==> config.mk <==
export PLATFORM = asap7
export DESIGN_NAME = muldiv_unit
export DESIGN_NICKNAME = d
export VERILOG_FILES = /design/src/rtl/muldiv_pkg.sv /design/src/rtl/muldiv_step.sv /design/src/rtl/muldiv_unit.sv
export SDC_FILE = /design/constraint.sdc
export NUM_CORES = 1
export LEC_CHECK = 0
export ABC_AREA = 1
export BUFFER_PORTS_ARGS = -buffer_cell BUFx2_ASAP7_75t_R
export CORE_MARGIN = 1
export CORE_UTILIZATION = 50
export CORNER = BC
export DETAILED_ROUTE_END_ITERATION = 12
export GPL_ROUTABILITY_DRIVEN = 0
export GPL_TIMING_DRIVEN = 0
export HOLD_SLACK_MARGIN = 2.0
export PLACE_DENSITY = 0.79
export SKIP_CTS_REPAIR_TIMING = 1
export SYNTH_ARGS = -nofsm -noshare
export SYNTH_HDL_FRONTEND = slang
export SYNTH_HIERARCHICAL = 1
export SYNTH_MINIMUM_KEEP_SIZE = 0
export SYNTH_SLANG_ARGS = --single-unit
==> constraint.sdc <==
# times in ps, capacitances in fF
create_clock -name clk -period 1240 [get_ports clk]
set_input_delay 124 -clock clk [delete_from_list [all_inputs] [get_ports clk]]
set_output_delay 124 -clock clk [all_outputs]
set_load 2 [all_outputs]
==> src/rtl/muldiv_pkg.sv <==
// muldiv_pkg: operation/state encodings and op-class helpers shared by the
// multiply/divide unit.
package muldiv_pkg;

  typedef enum logic [2:0] {
    OP_MULT  = 3'd0,
    OP_MULTU = 3'd1,
    OP_DIV   = 3'd2,
    OP_DIVU  = 3'd3,
    OP_MTHI  = 3'd4,
    OP_MTLO  = 3'd5,
    OP_MADD  = 3'd6,
    OP_MADDU = 3'd7
  } muldiv_op_e;

  typedef enum logic [1:0] {
    IDLE = 2'd0,
    CALC = 2'd1,
    FIX  = 2'd2
  } muldiv_state_e;

  function automatic logic isSignedOp(input muldiv_op_e op);
    case (op)
      OP_MULT, OP_DIV, OP_MADD: return 1'b1;
      default:                  return 1'b0;
    endcase
  endfunction

  function automatic logic isDivOp(input muldiv_op_e op);
    case (op)
      OP_DIV, OP_DIVU: return 1'b1;
      default:         return 1'b0;
    endcase
  endfunction

endpackage

==> src/rtl/muldiv_step.sv <==
// muldiv_step: one combinational radix-2 iteration, either a shift-add
// multiply step (right shift) or a restoring divide step (left shift).
module muldiv_step
  import muldiv_pkg::*;
#(
  parameter int WIDTH = 32
) (
  input  logic [2*WIDTH:0]  part_in,
  input  logic [WIDTH-1:0]  operand,
  input  logic              div_mode,
  output logic [2*WIDTH:0]  part_out
);

  logic [WIDTH:0]   sum_s;
  logic [2*WIDTH:0] sh_s;
  logic [WIDTH+1:0] trial_s;

  // Multiply: {acc, multiplier} with acc one bit wider for the add carry.
  // Divide:   {remainder, quotient/dividend}; borrow out means restore.
  always_comb begin
    if (part_in[0]) begin
      sum_s = part_in[2*WIDTH:WIDTH] + {1'b0, operand};
    end else begin
      sum_s = part_in[2*WIDTH:WIDTH];
    end
    sh_s    = {part_in[2*WIDTH-1:0], 1'b0};
    trial_s = {1'b0, sh_s[2*WIDTH:WIDTH]} - {2'b00, operand};
    if (div_mode) begin
      if (!trial_s[WIDTH+1]) begin
        part_out = {trial_s[WIDTH:0], sh_s[WIDTH-1:1], 1'b1};
      end else begin
        part_out = sh_s;
      end
    end else begin
      part_out = {1'b0, sum_s, part_in[WIDTH-1:1]};
    end
  end

endmodule

==> src/rtl/muldiv_unit.sv <==
// muldiv_unit: iterative multiply/divide with architectural HI/LO registers.
// Define MULDIV_MADD_EN to enable MADD/MADDU (accumulate product into {hi,lo}).
module muldiv_unit
  import muldiv_pkg::*;
#(
  parameter int WIDTH = 32
) (
  input  logic             clk,
  input  logic             reset,
  input  logic             start,
  input  logic [2:0]       op,
  input  logic [WIDTH-1:0] a,
  input  logic [WIDTH-1:0] b,
  output logic             busy,
  output logic             done,
  output logic [WIDTH-1:0] hi,
  output logic [WIDTH-1:0] lo,
  output logic             divZero
);

  localparam int CW = $clog2(WIDTH) + 1;
  localparam int PW = 2 * WIDTH + 1;
`ifdef MULDIV_MADD_EN
  localparam logic MADD_EN = 1'b1;
`else
  localparam logic MADD_EN = 1'b0;
`endif

  muldiv_state_e    state_r;
  logic [CW-1:0]    cnt_r;
  logic [PW-1:0]    part_r;
  logic [WIDTH-1:0] opnd_r;
  logic             div_r;
  logic             madd_r;
  logic             neg_q_r;
  logic             neg_r_r;
  logic             dz_r;

  muldiv_op_e         op_s;
  logic               long_op_s;
  logic               mt_op_s;
  logic               accept_s;
  logic               sgn_s;
  logic               div_op_s;
  logic [WIDTH-1:0]   abs_a_s;
  logic [WIDTH-1:0]   abs_b_s;
  logic [PW-1:0]      step_s;
  logic [2*WIDTH-1:0] prod_s;
  logic [2*WIDTH-1:0] res_s;
  logic [WIDTH-1:0]   quo_s;
  logic [WIDTH-1:0]   rem_s;

  assign op_s     = muldiv_op_e'(op);
  assign accept_s = start && (state_r == IDLE);

  // Decode the requested op and form operand magnitudes.
  always_comb begin
    long_op_s = 1'b0;
    mt_op_s   = 1'b0;
    case (op_s)
      OP_MULT, OP_MULTU, OP_DIV, OP_DIVU: long_op_s = 1'b1;
      OP_MADD, OP_MADDU:                  long_op_s = MADD_EN;
      OP_MTHI, OP_MTLO:                   mt_op_s   = 1'b1;
      default: begin
        long_op_s = 1'b0;
        mt_op_s   = 1'b0;
      end
    endcase
    sgn_s    = isSignedOp(op_s);
    div_op_s = isDivOp(op_s);
    if (sgn_s && a[WIDTH-1]) begin
      abs_a_s = -a;
    end else begin
      abs_a_s = a;
    end
    if (sgn_s && b[WIDTH-1]) begin
      abs_b_s = -b;
    end else begin
      abs_b_s = b;
    end
  end

  muldiv_step #(.WIDTH(WIDTH)) u_step (
    .part_in  (part_r),
    .operand  (opnd_r),
    .div_mode (div_r),
    .part_out (step_s)
  );

  // Sign fixup of the magnitude result; divide-by-zero forces an all-ones quotient.
  always_comb begin
    if (neg_q_r) begin
      prod_s = -part_r[2*WIDTH-1:0];
    end else begin
      prod_s = part_r[2*WIDTH-1:0];
    end
    if (madd_r) begin
      res_s = {hi, lo} + prod_s;
    end else begin
      res_s = prod_s;
    end
    if (dz_r) begin
      quo_s = {WIDTH{1'b1}};
    end else if (neg_q_r) begin
      quo_s = -part_r[WIDTH-1:0];
    end else begin
      quo_s = part_r[WIDTH-1:0];
    end
    if (neg_r_r) begin
      rem_s = -part_r[2*WIDTH-1:WIDTH];
    end else begin
      rem_s = part_r[2*WIDTH-1:WIDTH];
    end
  end

  // Control FSM, iteration datapath and architectural HI/LO.
  always_ff @(posedge clk or posedge reset) begin
    if (reset) begin
      state_r <= IDLE;
      cnt_r   <= {CW{1'b0}};
      part_r  <= {PW{1'b0}};
      opnd_r  <= {WIDTH{1'b0}};
      div_r   <= 1'b0;
      madd_r  <= 1'b0;
      neg_q_r <= 1'b0;
      neg_r_r <= 1'b0;
      dz_r    <= 1'b0;
      busy    <= 1'b0;
      done    <= 1'b0;
      divZero <= 1'b0;
      hi      <= {WIDTH{1'b0}};
      lo      <= {WIDTH{1'b0}};
    end else begin
      done <= 1'b0;
      case (state_r)
        IDLE: begin
          if (accept_s && long_op_s) begin
            part_r  <= {{(WIDTH+1){1'b0}}, div_op_s ? abs_a_s : abs_b_s};
            opnd_r  <= div_op_s ? abs_b_s : abs_a_s;
            div_r   <= div_op_s;
            madd_r  <= (op_s == OP_MADD) || (op_s == OP_MADDU);
            neg_q_r <= sgn_s && (a[WIDTH-1] ^ b[WIDTH-1]);
            neg_r_r <= sgn_s && a[WIDTH-1];
            dz_r    <= div_op_s && (b == {WIDTH{1'b0}});
            cnt_r   <= {CW{1'b0}};
            busy    <= 1'b1;
            divZero <= 1'b0;
            state_r <= CALC;
          end else if (accept_s && mt_op_s) begin
            if (op_s == OP_MTHI) begin
              hi <= a;
            end else begin
              lo <= a;
            end
            divZero <= 1'b0;
          end
        end
        CALC: begin
          part_r <= step_s;
          cnt_r  <= cnt_r + {{(CW-1){1'b0}}, 1'b1};
          if (cnt_r == CW'(WIDTH - 1)) begin
            state_r <= FIX;
          end
        end
        FIX: begin
          if (div_r) begin
            hi <= rem_s;
            lo <= quo_s;
          end else begin
            hi <= res_s[2*WIDTH-1:WIDTH];
            lo <= res_s[WIDTH-1:0];
          end
          divZero <= dz_r;
          done    <= 1'b1;
          busy    <= 1'b0;
          state_r <= IDLE;
        end
        default: begin
          busy    <= 1'b0;
          state_r <= IDLE;
        end
      endcase
    end
  end

endmodule

==> summary.txt, run 1 <==
CTS
  • TritonCTS clock tree: built
  • Root Buffer: BUFx8
  • CTS max path bufs: 2
  • Clk sinks: between 150 and 200
  • # H-tree levels: 4
  • Clk Latency, worst-skew pair: 66 ps
  • Num CTS Buffers: 17
  • Worst-path clk slew: around 12 ps

Synthesis
  • Seq/Total Area, Yosys: ~14%
  • Yosys top cell area share: around 14%
  • Total number of yosys warnings: 33
  • Netlist Area Pre-Place: 480 um^2
  • Number of synthesized register bits: ~180
  • Mean Syn Cell Area: ~0.11 um^2
  • Ranking of synthesized cells by area: DFFASRHQNx1, NAND2x1, AOI21x1
  • Ys flop type: DFFASRHQNx1
  • Synth area leader: DFFASRHQNx1
  • Asr flop ratio synth: between 90% and 100%
  • Netlist cell types: 44
  • Synth Instances: approximately 4500

Setup path
  • Critical path cell sequence: NAND2x2, NOR2x2, NAND2x2, NOR2x2, AOI21x1, NOR2x2, NAND2x1, NAND2x1, NAND2x1, NOR2x1, OAI21x1, NOR2x2, INVx2, NOR2x2, NAND2x2, INVx2, NAND2x1, NAND2x1, NOR2x1, AOI21x1, AOI21x1, OAI21x1, AOI21x1
  • CP Launch Type: flop
  • Worst reg-to-reg path cell count: 23
  • CP arrival: 532 ps
  • Crit Path Class: reg2reg
  • CP peak stage delay: around 57 ps
  • Crit path max fanout: 9
  • R2r setup slk: about 750 ps
  • Worst Path Required: approximately 1300 ps
  • Slowest-stage cell, CP: DFFASRHQNx1
  • CP endpoint kind: flop
  • Worst r2r src: part_r[1]$_DFFE_PP0P_
  • Worst R2R End: hi[18]$_DFFE_PP0P_

Route
  • Iter 0 DRT Violations: between 800 and 900
  • Top layer reached by signal wires: M6
  • DR vias: just over 40000
  • Wire length per cell: about 2.8 um
  • M3 wire length: about 7100 um
  • Post-DRT Antenna Nets: 0
  • DRT M2 WL: roughly 4600 um
  • Final WL: approximately 15000 um
  • TritonRoute pass-1 iters: 4
  • M4 routed WL: roughly 2300 um
  • Vias per cell: roughly 8
  • DRC violations left: 0

Final layout
  • Final net count: around 4900
  • Area growth, synth to finish: 7.38%
  • # fillers: 5143
  • Share of cells above drive strength 1: 23.2%
  • Diodes inserted: 0

STA
  • Max-slew violation count: 0
  • Slew margin rel.: a little under three fifths
  • Clock skew: 7.73 ps
  • Final cycle utilization of the critical path: between 30% and 40%
  • Worst hold slack: ~38 ps
  • Fin Setup TNS: 0 ps
  • Final worst path period need: 485 ps
  • Highest clock rate: 2060 MHz
  • Hold Fails Final Rpt: 0
  • Worst-Margin Slew: 141 ps
  • Count of final setup violators: 0
  • RSZ-0062 raised after global routing: no

Global routing
  • GRT Resource Usage Total: between 15 and 20%
  • Total gr overflow: 0
  • Vias in the first global route: roughly 35000
  • Global-route wire length before repair: roughly 21000 um
  • Pin count of the biggest net entering global routing: 58

Run status
  • Status: finished clean

Floorplan
  • Die height: 33.0 um
  • Row cnt: about 110
  • Core Area: around 950 um^2
  • Initial Utilization: 50.4%
  • Die footprint: roughly 1100 um^2
  • IO Count: around 140
  • Die Width: about 33 um

Min path
  • Hold crit path type: reg2reg
  • WHS Path Cells: 1
  • Worst hold start: opnd_r[9]$_DFFE_PP0P_
  • Hold EP: opnd_r[9]$_DFFE_PP0P_

Placement
  • IO Port Bufs: around 140
  • Post-detail-place hpwl: approximately 13000 um

Flow run
  • Max-cap violation count: 0
[layout make-up]
cell class | count | area (um^2) | share of cell area (%)
multi-input cells | 3416 | 366 | 70.9
flip-flops and latches | 177 | 67.1 | 13.0
inverters | 650 | 28.7 | 5.56
repair buffers | 139 | 10.9 | 2.11
clock inverters | 13 | 2.87 | 0.557
well taps | 286 | 8.34 | 1.62
plain buffers | 221 | 18.8 | 3.64
clock buffers | 19 | 5.61 | 1.09
tie cells | 177 | 7.74 | 1.50
[cells in the final DEF, fill, tap and decap left out, types with 10 or more instances in the layout]
| cell type | count |
|---|---|
| AND3x1 | 61 |
| NOR3x1 | 34 |
| DFFASRHQNx1 | 177 |
| AOI21x1 | 436 |
| BUFx4f | 13 |
| NOR2x2 | 35 |
| NOR2x1 | 559 |
| AO21x1 | 394 |
| TIEHIx1 | 177 |
| OAI21x1 | 410 |
| OA22x2 | 19 |
| AND2x2 | 128 |
| BUFx2 | 300 |
| NAND2x1 | 615 |
| INVx1 | 635 |
| XOR2x2 | 229 |
| NAND3x1 | 68 |
| OA21x2 | 178 |
| MAJx2 | 29 |
| BUFx3 | 20 |
| NAND2x2 | 19 |
| AO32x1 | 41 |
| BUFx6f | 22 |
| BUFx16f | 19 |
| AOI22x1 | 41 |
| XNOR2x2 | 49 |
| INVx2 | 13 |
| AO22x1 | 10 |
| OR2x2 | 17 |
[layer usage]
metal,track usage (%),vias to the layer above
M5,4.25,16
M1,-,14945
M2,35.4,22030
M6,0,0
M4,4.81,369
M7,0,-
M3,32.4,3690
[metrics by stage]
| step | worst slack, ps | utilization (%) | cells | instance area (um^2) |
|---|---|---|---|---|
| finish | 755 | 54.1 | 5098 | 515 |
| global route | 741 | 54.1 | 5098 | 515 |
| CTS | 759 | 54.1 | 5098 | 515 |
| detailed placement | 768 | 53.2 | 5066 | 507 |
| global placement | 646 | 53.1 | 5063 | 506 |
| floorplan | 783 | - | 4641 | 488 |
[kinds of logic (layout without fill, tap and decap cells)]
logic type,count (synthesis),in the layout,share of synthesized area [%]
xor gates and xnor gates,284,284,9.51
other,1,177,0.00911
AOI/OAI and AO/OA,1545,1545,35.1
and+or+nand+nor,1555,1555,30.6
DFF,177,177,14.0
buffers and inverters,871,1042,9.88
adders and majority gates,32,32,0.920
[flip-flops by register name, indices dropped and copies added, names as in the netlist, 2 cells and up]
register / count
cnt_r: 6
hi: 32
lo: 32
opnd_r: 32
part_r: 65
state_r: 2
[worst max path at each step]
stage | startpoint | end | slack (ps) | cells past startpoint
after floorplan | reset | busy$_DFFE_PP0P_ | 783 | 1
after global placement | reset | hi[29]$_DFFE_PP0P_ | 646 | 2
after detailed placement | part_r[1]$_DFFE_PP0P_ | hi[26]$_DFFE_PP0P_ | 768 | 22
after CTS | part_r[1]$_DFFE_PP0P_ | hi[26]$_DFFE_PP0P_ | 759 | 22
after global routing | part_r[1]$_DFFE_PP0P_ | hi[26]$_DFFE_PP0P_ | 741 | 22
final | part_r[1]$_DFFE_PP0P_ | hi[18]$_DFFE_PP0P_ | 755 | 23
[critical path, delay by kind of cell (launching register included)]
family                 cells  cell delay (ps)
flip-flops                 1               57
AO/OA/AOI/OAI              6              110
buffers and inverters      2               18
AND/OR/NAND/NOR           15              268
[Yosys cell counts (68+ instances only)]
cell         count
NOR2x1         559
INVx1          636
AOI21x1        436
NAND2x1        615
AO21x1         394
DFFASRHQNx1    177
AND2x2         128
XOR2x2         229
BUFx2          163
NAND3x1         68
OA21x2         178
OAI21x1        410
Power of run 1 is left out: the tool's default activity adds up to more than one toggle a clock period on the data nets, which glitch-free logic cannot reach.
==> run 2, diff against run 1 <==
PLACE_DENSITY = 0.81   (was 0.79)
clock period = 440 ps   (was 1240 ps; I/O delays follow)
==> summary.txt, run 2 (same netlist as run 1, synthesis figures left out) <==
Run status
  • Status: finished clean

STA
  • Hold Fails Final Rpt: 0 (unchanged)
  • Fin Setup TNS: 0 ps (unchanged)
  • Final cycle utilization of the critical path: 99.8% (+61 points)
  • Worst Slack Setup Final: 0.818 ps (-754 ps)
  • Max-slew violation count: 0 (unchanged)
  • Clock skew: 8.97 ps (+1.24 ps)
  • Slew margin rel.: 57.3% (+1.3 points)
  • RSZ-0062 raised after global routing: yes
  • Highest clock rate: 2280 MHz (+11%)
  • Worst hold slack: 10.1 ps (-27.9 ps)
  • Count of final setup violators: 0 (unchanged)
  • Final worst path period need: 439 ps (-46.2 ps)
  • Worst-Margin Slew: 137 ps (-4.03 ps)

Setup path
  • CP startpoint: part_r[8]$_DFFE_PP0P_
  • CP Launch Type: flop
  • Crit Path Class: reg2reg
  • CP arrival: 489 ps (-43 ps)
  • Crit path max fanout: 5 (-4)
  • R2r setup slk: 0.8 ps (-754 ps)
  • Worst r2r src: part_r[8]$_DFFE_PP0P_
  • Worst Path Required: 489 ps (-797 ps)
  • CP endpoint kind: flop

Route
  • TritonRoute pass-1 iters: 5 (+1)
  • Post-DRT Antenna Nets: 0 (unchanged)
  • Wire length per cell: 2.82 um (-1.1%)
  • Vias per cell: 8.01 (-0.50%)
  • Iter 0 DRT Violations: 892 (+9.9%)
  • Final WL: 14600 um (+0.76%)
  • DR vias: 41622 (+1.4%)
  • DRC violations left: 0 (unchanged)

Final layout
  • Commonest non-fill, non-tap cell in the layout: INVx1
  • Share of cells above drive strength 1: 25.8% (+2.6 points)
  • Post-layout instance area: 527 um^2 (+2.3%)
  • Diodes inserted: 0 (unchanged)
  • Area growth, synth to finish: 9.88%
  • Max reg flops: 65 (unchanged)
  • Final net count: 4969 (+2.0%)
  • # fillers: 4954 (-3.7%)
  • Top reg by flops: part_r
  • Most frequent cells in the layout: INVx1, NAND2x1, NOR2x1

CTS
  • Num CTS Buffers: 17 (unchanged)
  • Clk Latency, worst-skew pair: 66 ps (about the same)
  • Root Buffer: BUFx8
  • Clk sinks: 177 (unchanged)
  • TritonCTS clock tree: built
  • # H-tree levels: 4 (unchanged)
  • CTS max path bufs: 2 (unchanged)
  • Worst-path clk slew: 12 ps (about the same)

Flow run
  • Max-cap violation count: 0 (unchanged)

Floorplan
  • Row cnt: 114 (unchanged)
  • Core Area: 952 um^2 (unchanged)
  • Die height: 33.0 um (unchanged)
  • IO Count: 137 (unchanged)
  • Die footprint: 1090 um^2 (unchanged)
  • Die Width: 33.0 um (unchanged)
  • Initial Utilization: 50.4% (unchanged)

Min path
  • Hold crit path type: in2reg
  • Worst hold start: b[30]

Placement
  • Post-detail-place hpwl: 12600 um (about the same)
  • Post-place instance area: 507 um^2 (unchanged)
  • IO Port Bufs: 136 (unchanged)
  • Worst slack at placement: -31.6 ps (-800 ps)

Global routing
  • GRT Resource Usage Total: 15.7% (-0.057 points)
  • Vias in the first global route: 35167 (+1.3%)
  • Total gr overflow: 0 (unchanged)
  • Pin count of the biggest net entering global routing: 56 (-3.4%)
  • Global-route wire length before repair: 20700 um (about the same)
-- run 2: cell type report --
cell class | instances | area [um^2] | share of cell area (%)
inverters | 650 | 28.8 | 5.45
well taps | 286 | 8.34 | 1.58
plain buffers | 221 | 18.9 | 3.58
tie cells | 177 | 7.74 | 1.47
repair buffers | 236 | 19.5 | 3.70
clock buffers | 18 | 5.38 | 1.02
flip-flops and latches | 177 | 67.1 | 12.7
clock inverters | 14 | 3.16 | 0.600
multi-input cells | 3416 | 369 | 69.9
-- run 2: per-stage QoR --
stage	util, %	cells
after global placement	53.1	5063
final	55.4	5195
after detailed placement	53.2	5066
after floorplan	-	4641
after global routing	55.4	5195
after CTS	54.1	5098
-- run 2: routing by layer --
layer	vias to the layer above	global-route usage, %	routed length (um)
M2	22389	34.6	4500
M1	15137	-	-
M7	-	0.251	28
M4	395	4.61	2280
M6	6	0	10
M5	18	4.66	664
M3	3677	32.5	7150
-- run 2: worst max-delay path, stage by stage (launching register included) --
cell and delay, ps:
DFFASRHQNx1 42, BUFx6f 17, NAND2x1 18, NOR2x1 15, NAND2x1 19, NOR2x2 15
AOI21x1 24, NOR2x1 22, BUFx3 18, NAND2x1 10, XOR2x2 35, XOR2x2 33
NOR2x1 13, NAND2x1 17, NOR2x1 16, AND2x2 21, NAND2x1 9, NOR2x1 15
NOR2x1 12, AOI21x1 8, AOI21x1 12, OAI21x1 9, AOI21x1 10
-- run 2: final timing paths --
check,endpoint,cells past startpoint
max,hi[29]$_DFFE_PP0P_,22
min,dz_r$_DFFE_PP0P_,3
max reg2reg,hi[29]$_DFFE_PP0P_,22
min reg2reg,opnd_r[11]$_DFFE_PP0P_,1
max in group asynchronous,part_r[59]$_DFFE_PP0P_,7
min in group asynchronous,opnd_r[4]$_DFFE_PP0P_,4
Power of run 2 is left out for the same reason.
==> run 3, diff against run 2 <==
ABC_AREA = 0   (was 1)
==> summary.txt, run 3 <==
Placement
  • IO Port Bufs: 135 (-0.74%)
  • Worst slack at placement: -39.4 ps (-7.83 ps)
  • Post-detail-place hpwl: 12400 um (-2.1%)
  • Post-place instance area: 479 um^2 (-5.6%)

Global routing
  • Vias in the first global route: 34111 (-3.0%)
  • Global-route wire length before repair: 20800 um (+0.82%)
  • Pin count of the biggest net entering global routing: 54 (-3.6%)
  • GRT Resource Usage Total: 16.7% (+0.98 points)
  • Total gr overflow: 0 (unchanged)

Synthesis
  • Total number of yosys warnings: 33 (unchanged)
  • Ys flop type: DFFASRHQNx1
  • Number of synthesized register bits: 177 (unchanged)
  • Mean Syn Cell Area: 0.117 um^2 (+9.1%)
  • Seq/Total Area, Yosys: 14.8% (+0.87 points)
  • Ranking of synthesized cells by area: DFFASRHQNx1, XNOR2x2, AO21x1
  • Synth Instances: 3854 (-14%)
  • Cell with the most instances after synthesis: AO21x1
  • Netlist cell types: 53 (+20%)
  • Netlist Area Pre-Place: 452 um^2 (-5.9%)
  • Asr flop ratio synth: 100% (unchanged)
  • Synth area leader: DFFASRHQNx1
  • Yosys top cell area share: 14.8% (+0.87 points)
  • Synth cell count leaders: AO21x1, AND2x2, XNOR2x2

Floorplan
  • Die Width: 32.1 um (-2.8%)
  • Die footprint: 1030 um^2 (-5.5%)
  • Core Area: 900 um^2 (-5.5%)
  • Die height: 32.1 um (-2.8%)
  • Row cnt: 111 (-2.6%)
  • IO Count: 137 (unchanged)
  • Initial Utilization: 50.2% (-0.18 points)

Setup path
  • Slowest-stage cell, CP: DFFASRHQNx1
  • CP Launch Type: flop
  • Cell mode on critical path: OR2x2
  • CP startpoint: part_r[9]$_DFFE_PP0P_
  • Crit path max fanout: 7 (+2)
  • Critical path cell sequence: BUFx6f, AND4x1, BUFx6f, AND5x2, AO21x2, XNOR2x2, BUFx3, XNOR2x2, OR4x1, OR2x2, OR2x2, OA21x2, OA21x2, OR2x2, AND4x1, OR5x1, OA211x2
  • Worst Path Required: 509 ps (+20 ps)
  • Worst r2r src: part_r[9]$_DFFE_PP0P_
  • R2r setup slk: -6 ps (-6 ps)
  • Worst R2R End: hi[22]$_DFFE_PP0P_
  • Setup crit end: hi[22]$_DFFE_PP0P_
  • CP endpoint kind: flop
  • CP arrival: 515 ps (+26 ps)
  • Worst reg-to-reg path cell count: 17 (-23%)
  • CP peak stage delay: 42 ps (about the same)
  • Crit Path Class: reg2reg

STA
  • Slew margin rel.: 65.9% (+8.6 points)
  • Final cycle utilization of the critical path: 101% (+1.5 points)
  • Highest clock rate: 2240 MHz (-1.5%)
  • Worst Slack Setup Final: -5.67 ps (-6.49 ps)
  • Worst-Margin Slew: 109 ps (-27.4 ps)
  • Final worst path period need: 446 ps (+6.49 ps)
  • Clock skew: 21.6 ps (+12.6 ps)
  • RSZ-0062 raised after global routing: yes
  • Max-slew violation count: 0 (unchanged)
  • Fin Setup TNS: -13.3 ps (-13.3 ps)
  • Count of final setup violators: 4 (+4)
  • Hold Fails Final Rpt: 0 (unchanged)
  • Worst hold slack: 0.0694 ps (-10.0 ps)

CTS
  • # H-tree levels: 4 (unchanged)
  • TritonCTS clock tree: built
  • CTS max path bufs: 2 (unchanged)
  • Worst-path clk slew: 15 ps (+3 ps)
  • Num CTS Buffers: 17 (unchanged)
  • Clk Latency, worst-skew pair: 81 ps (+15 ps)
  • Clk sinks: 177 (unchanged)
  • Root Buffer: BUFx8

Final layout
  • Max reg flops: 65 (unchanged)
  • Diodes inserted: 0 (unchanged)
  • Share of cells above drive strength 1: 46.8% (+21 points)
  • Post-layout instance area: 500 um^2 (-5.1%)
  • Most frequent cells in the layout: AO21x1, AND2x2, BUFx2
  • Final net count: 4359 (-12%)
  • Area growth, synth to finish: 10.7%
  • Commonest non-fill, non-tap cell in the layout: AO21x1
  • Top reg by flops: part_r

Route
  • M4 routed WL: 2850 um (+25%)
  • Post-DRT Antenna Nets: 0 (unchanged)
  • Iter 0 DRT Violations: 1115 (+25%)
  • TritonRoute pass-1 iters: 5 (unchanged)
  • DRT M2 WL: 4340 um (-3.5%)
  • Vias per cell: 9.06 (+13%)
  • M3 wire length: 6920 um (-3.1%)
  • Final WL: 15100 um (+3.4%)
  • DRC violations left: 0 (unchanged)
  • DR vias: 41464 (-0.38%)
  • Wire length per cell: 3.31 um (+17%)

Run status
  • Status: finished, violations left
  • Violated checks: negative setup slack

Min path
  • Hold crit path type: in2reg

Flow run
  • Max-cap violation count: 0 (unchanged)
[run 3: logic make-up (layout without fill, tap and decap cells)]
group / after synthesis / in the layout / synth area share [%]
AND/OR/NAND/NOR: 1359 / 1360 / 28.3
AO/OA/AOI/OAI: 1197 / 1197 / 31.0
buffers and inverters: 600 / 868 / 8.00
XOR/XNOR: 402 / 402 / 14.3
flip-flops: 177 / 177 / 14.8
adder cells (fa/ha/maj): 118 / 118 / 3.47
other: 1 / 177 / 0.00968
[run 3: layout make-up]
| class | count | area [um^2] |
|---|---|---|
| tie cells | 177 | 7.74 |
| clock inverters | 15 | 4.42 |
| multi-input cells | 3077 | 350 |
| plain buffers | 287 | 23.7 |
| inverters | 313 | 13.8 |
| well taps | 278 | 8.11 |
| fillers | 4651 | 399 |
| clock buffers | 17 | 5.31 |
| flip-flops and latches | 177 | 67.1 |
| repair buffers | 236 | 19.7 |
[run 3: worst min-delay path by stage]
stage / cells past startpoint / end / slack, ps / startpoint
detailed placement: 1 / opnd_r[31]$_DFFE_PP0P_ / 38 / opnd_r[31]$_DFFE_PP0P_
floorplan: 1 / opnd_r[31]$_DFFE_PP0P_ / 37 / opnd_r[31]$_DFFE_PP0P_
finish: 3 / hi[0]$_DFFE_PP0P_ / 0.07 / a[0]
global placement: 1 / opnd_r[31]$_DFFE_PP0P_ / 38 / opnd_r[31]$_DFFE_PP0P_
global route: 3 / hi[0]$_DFFE_PP0P_ / 3 / a[0]
CTS: 2 / opnd_r[4]$_DFFE_PP0P_ / -17 / reset
[run 3: critical path: cells and delay by family (launching register included)]
family	cells	cell delay (ps)
compound gates	4	95
xor+xnor	2	57
buf+inv	3	48
flops	1	42
simple gates	8	199
[run 3: routing by layer]
| metal | global-route usage, % | share of wire [%] | up-vias |
|---|---|---|---|
| M4 | 7.23 | 19 | 659 |
| M2 | 35.8 | 29 | 21906 |
| M7 | 0.576 | 0.38 | - |
| M3 | 32.6 | 46 | 4459 |
| M5 | 5.93 | 5.9 | 81 |
| M1 | - | - | 14337 |
| M6 | 0.186 | 0.43 | 22 |
[run 3: per-stage QoR]
step           cells  utilization (%)
6_report        4577             55.6
5_1_grt         4577             55.6
4_1_cts         4478             54.3
3_5_place_dp    4446             53.2
3_3_place_gp    4443             53.1
2_1_floorplan   4030                -
Power of run 3 is left out for the same reason.
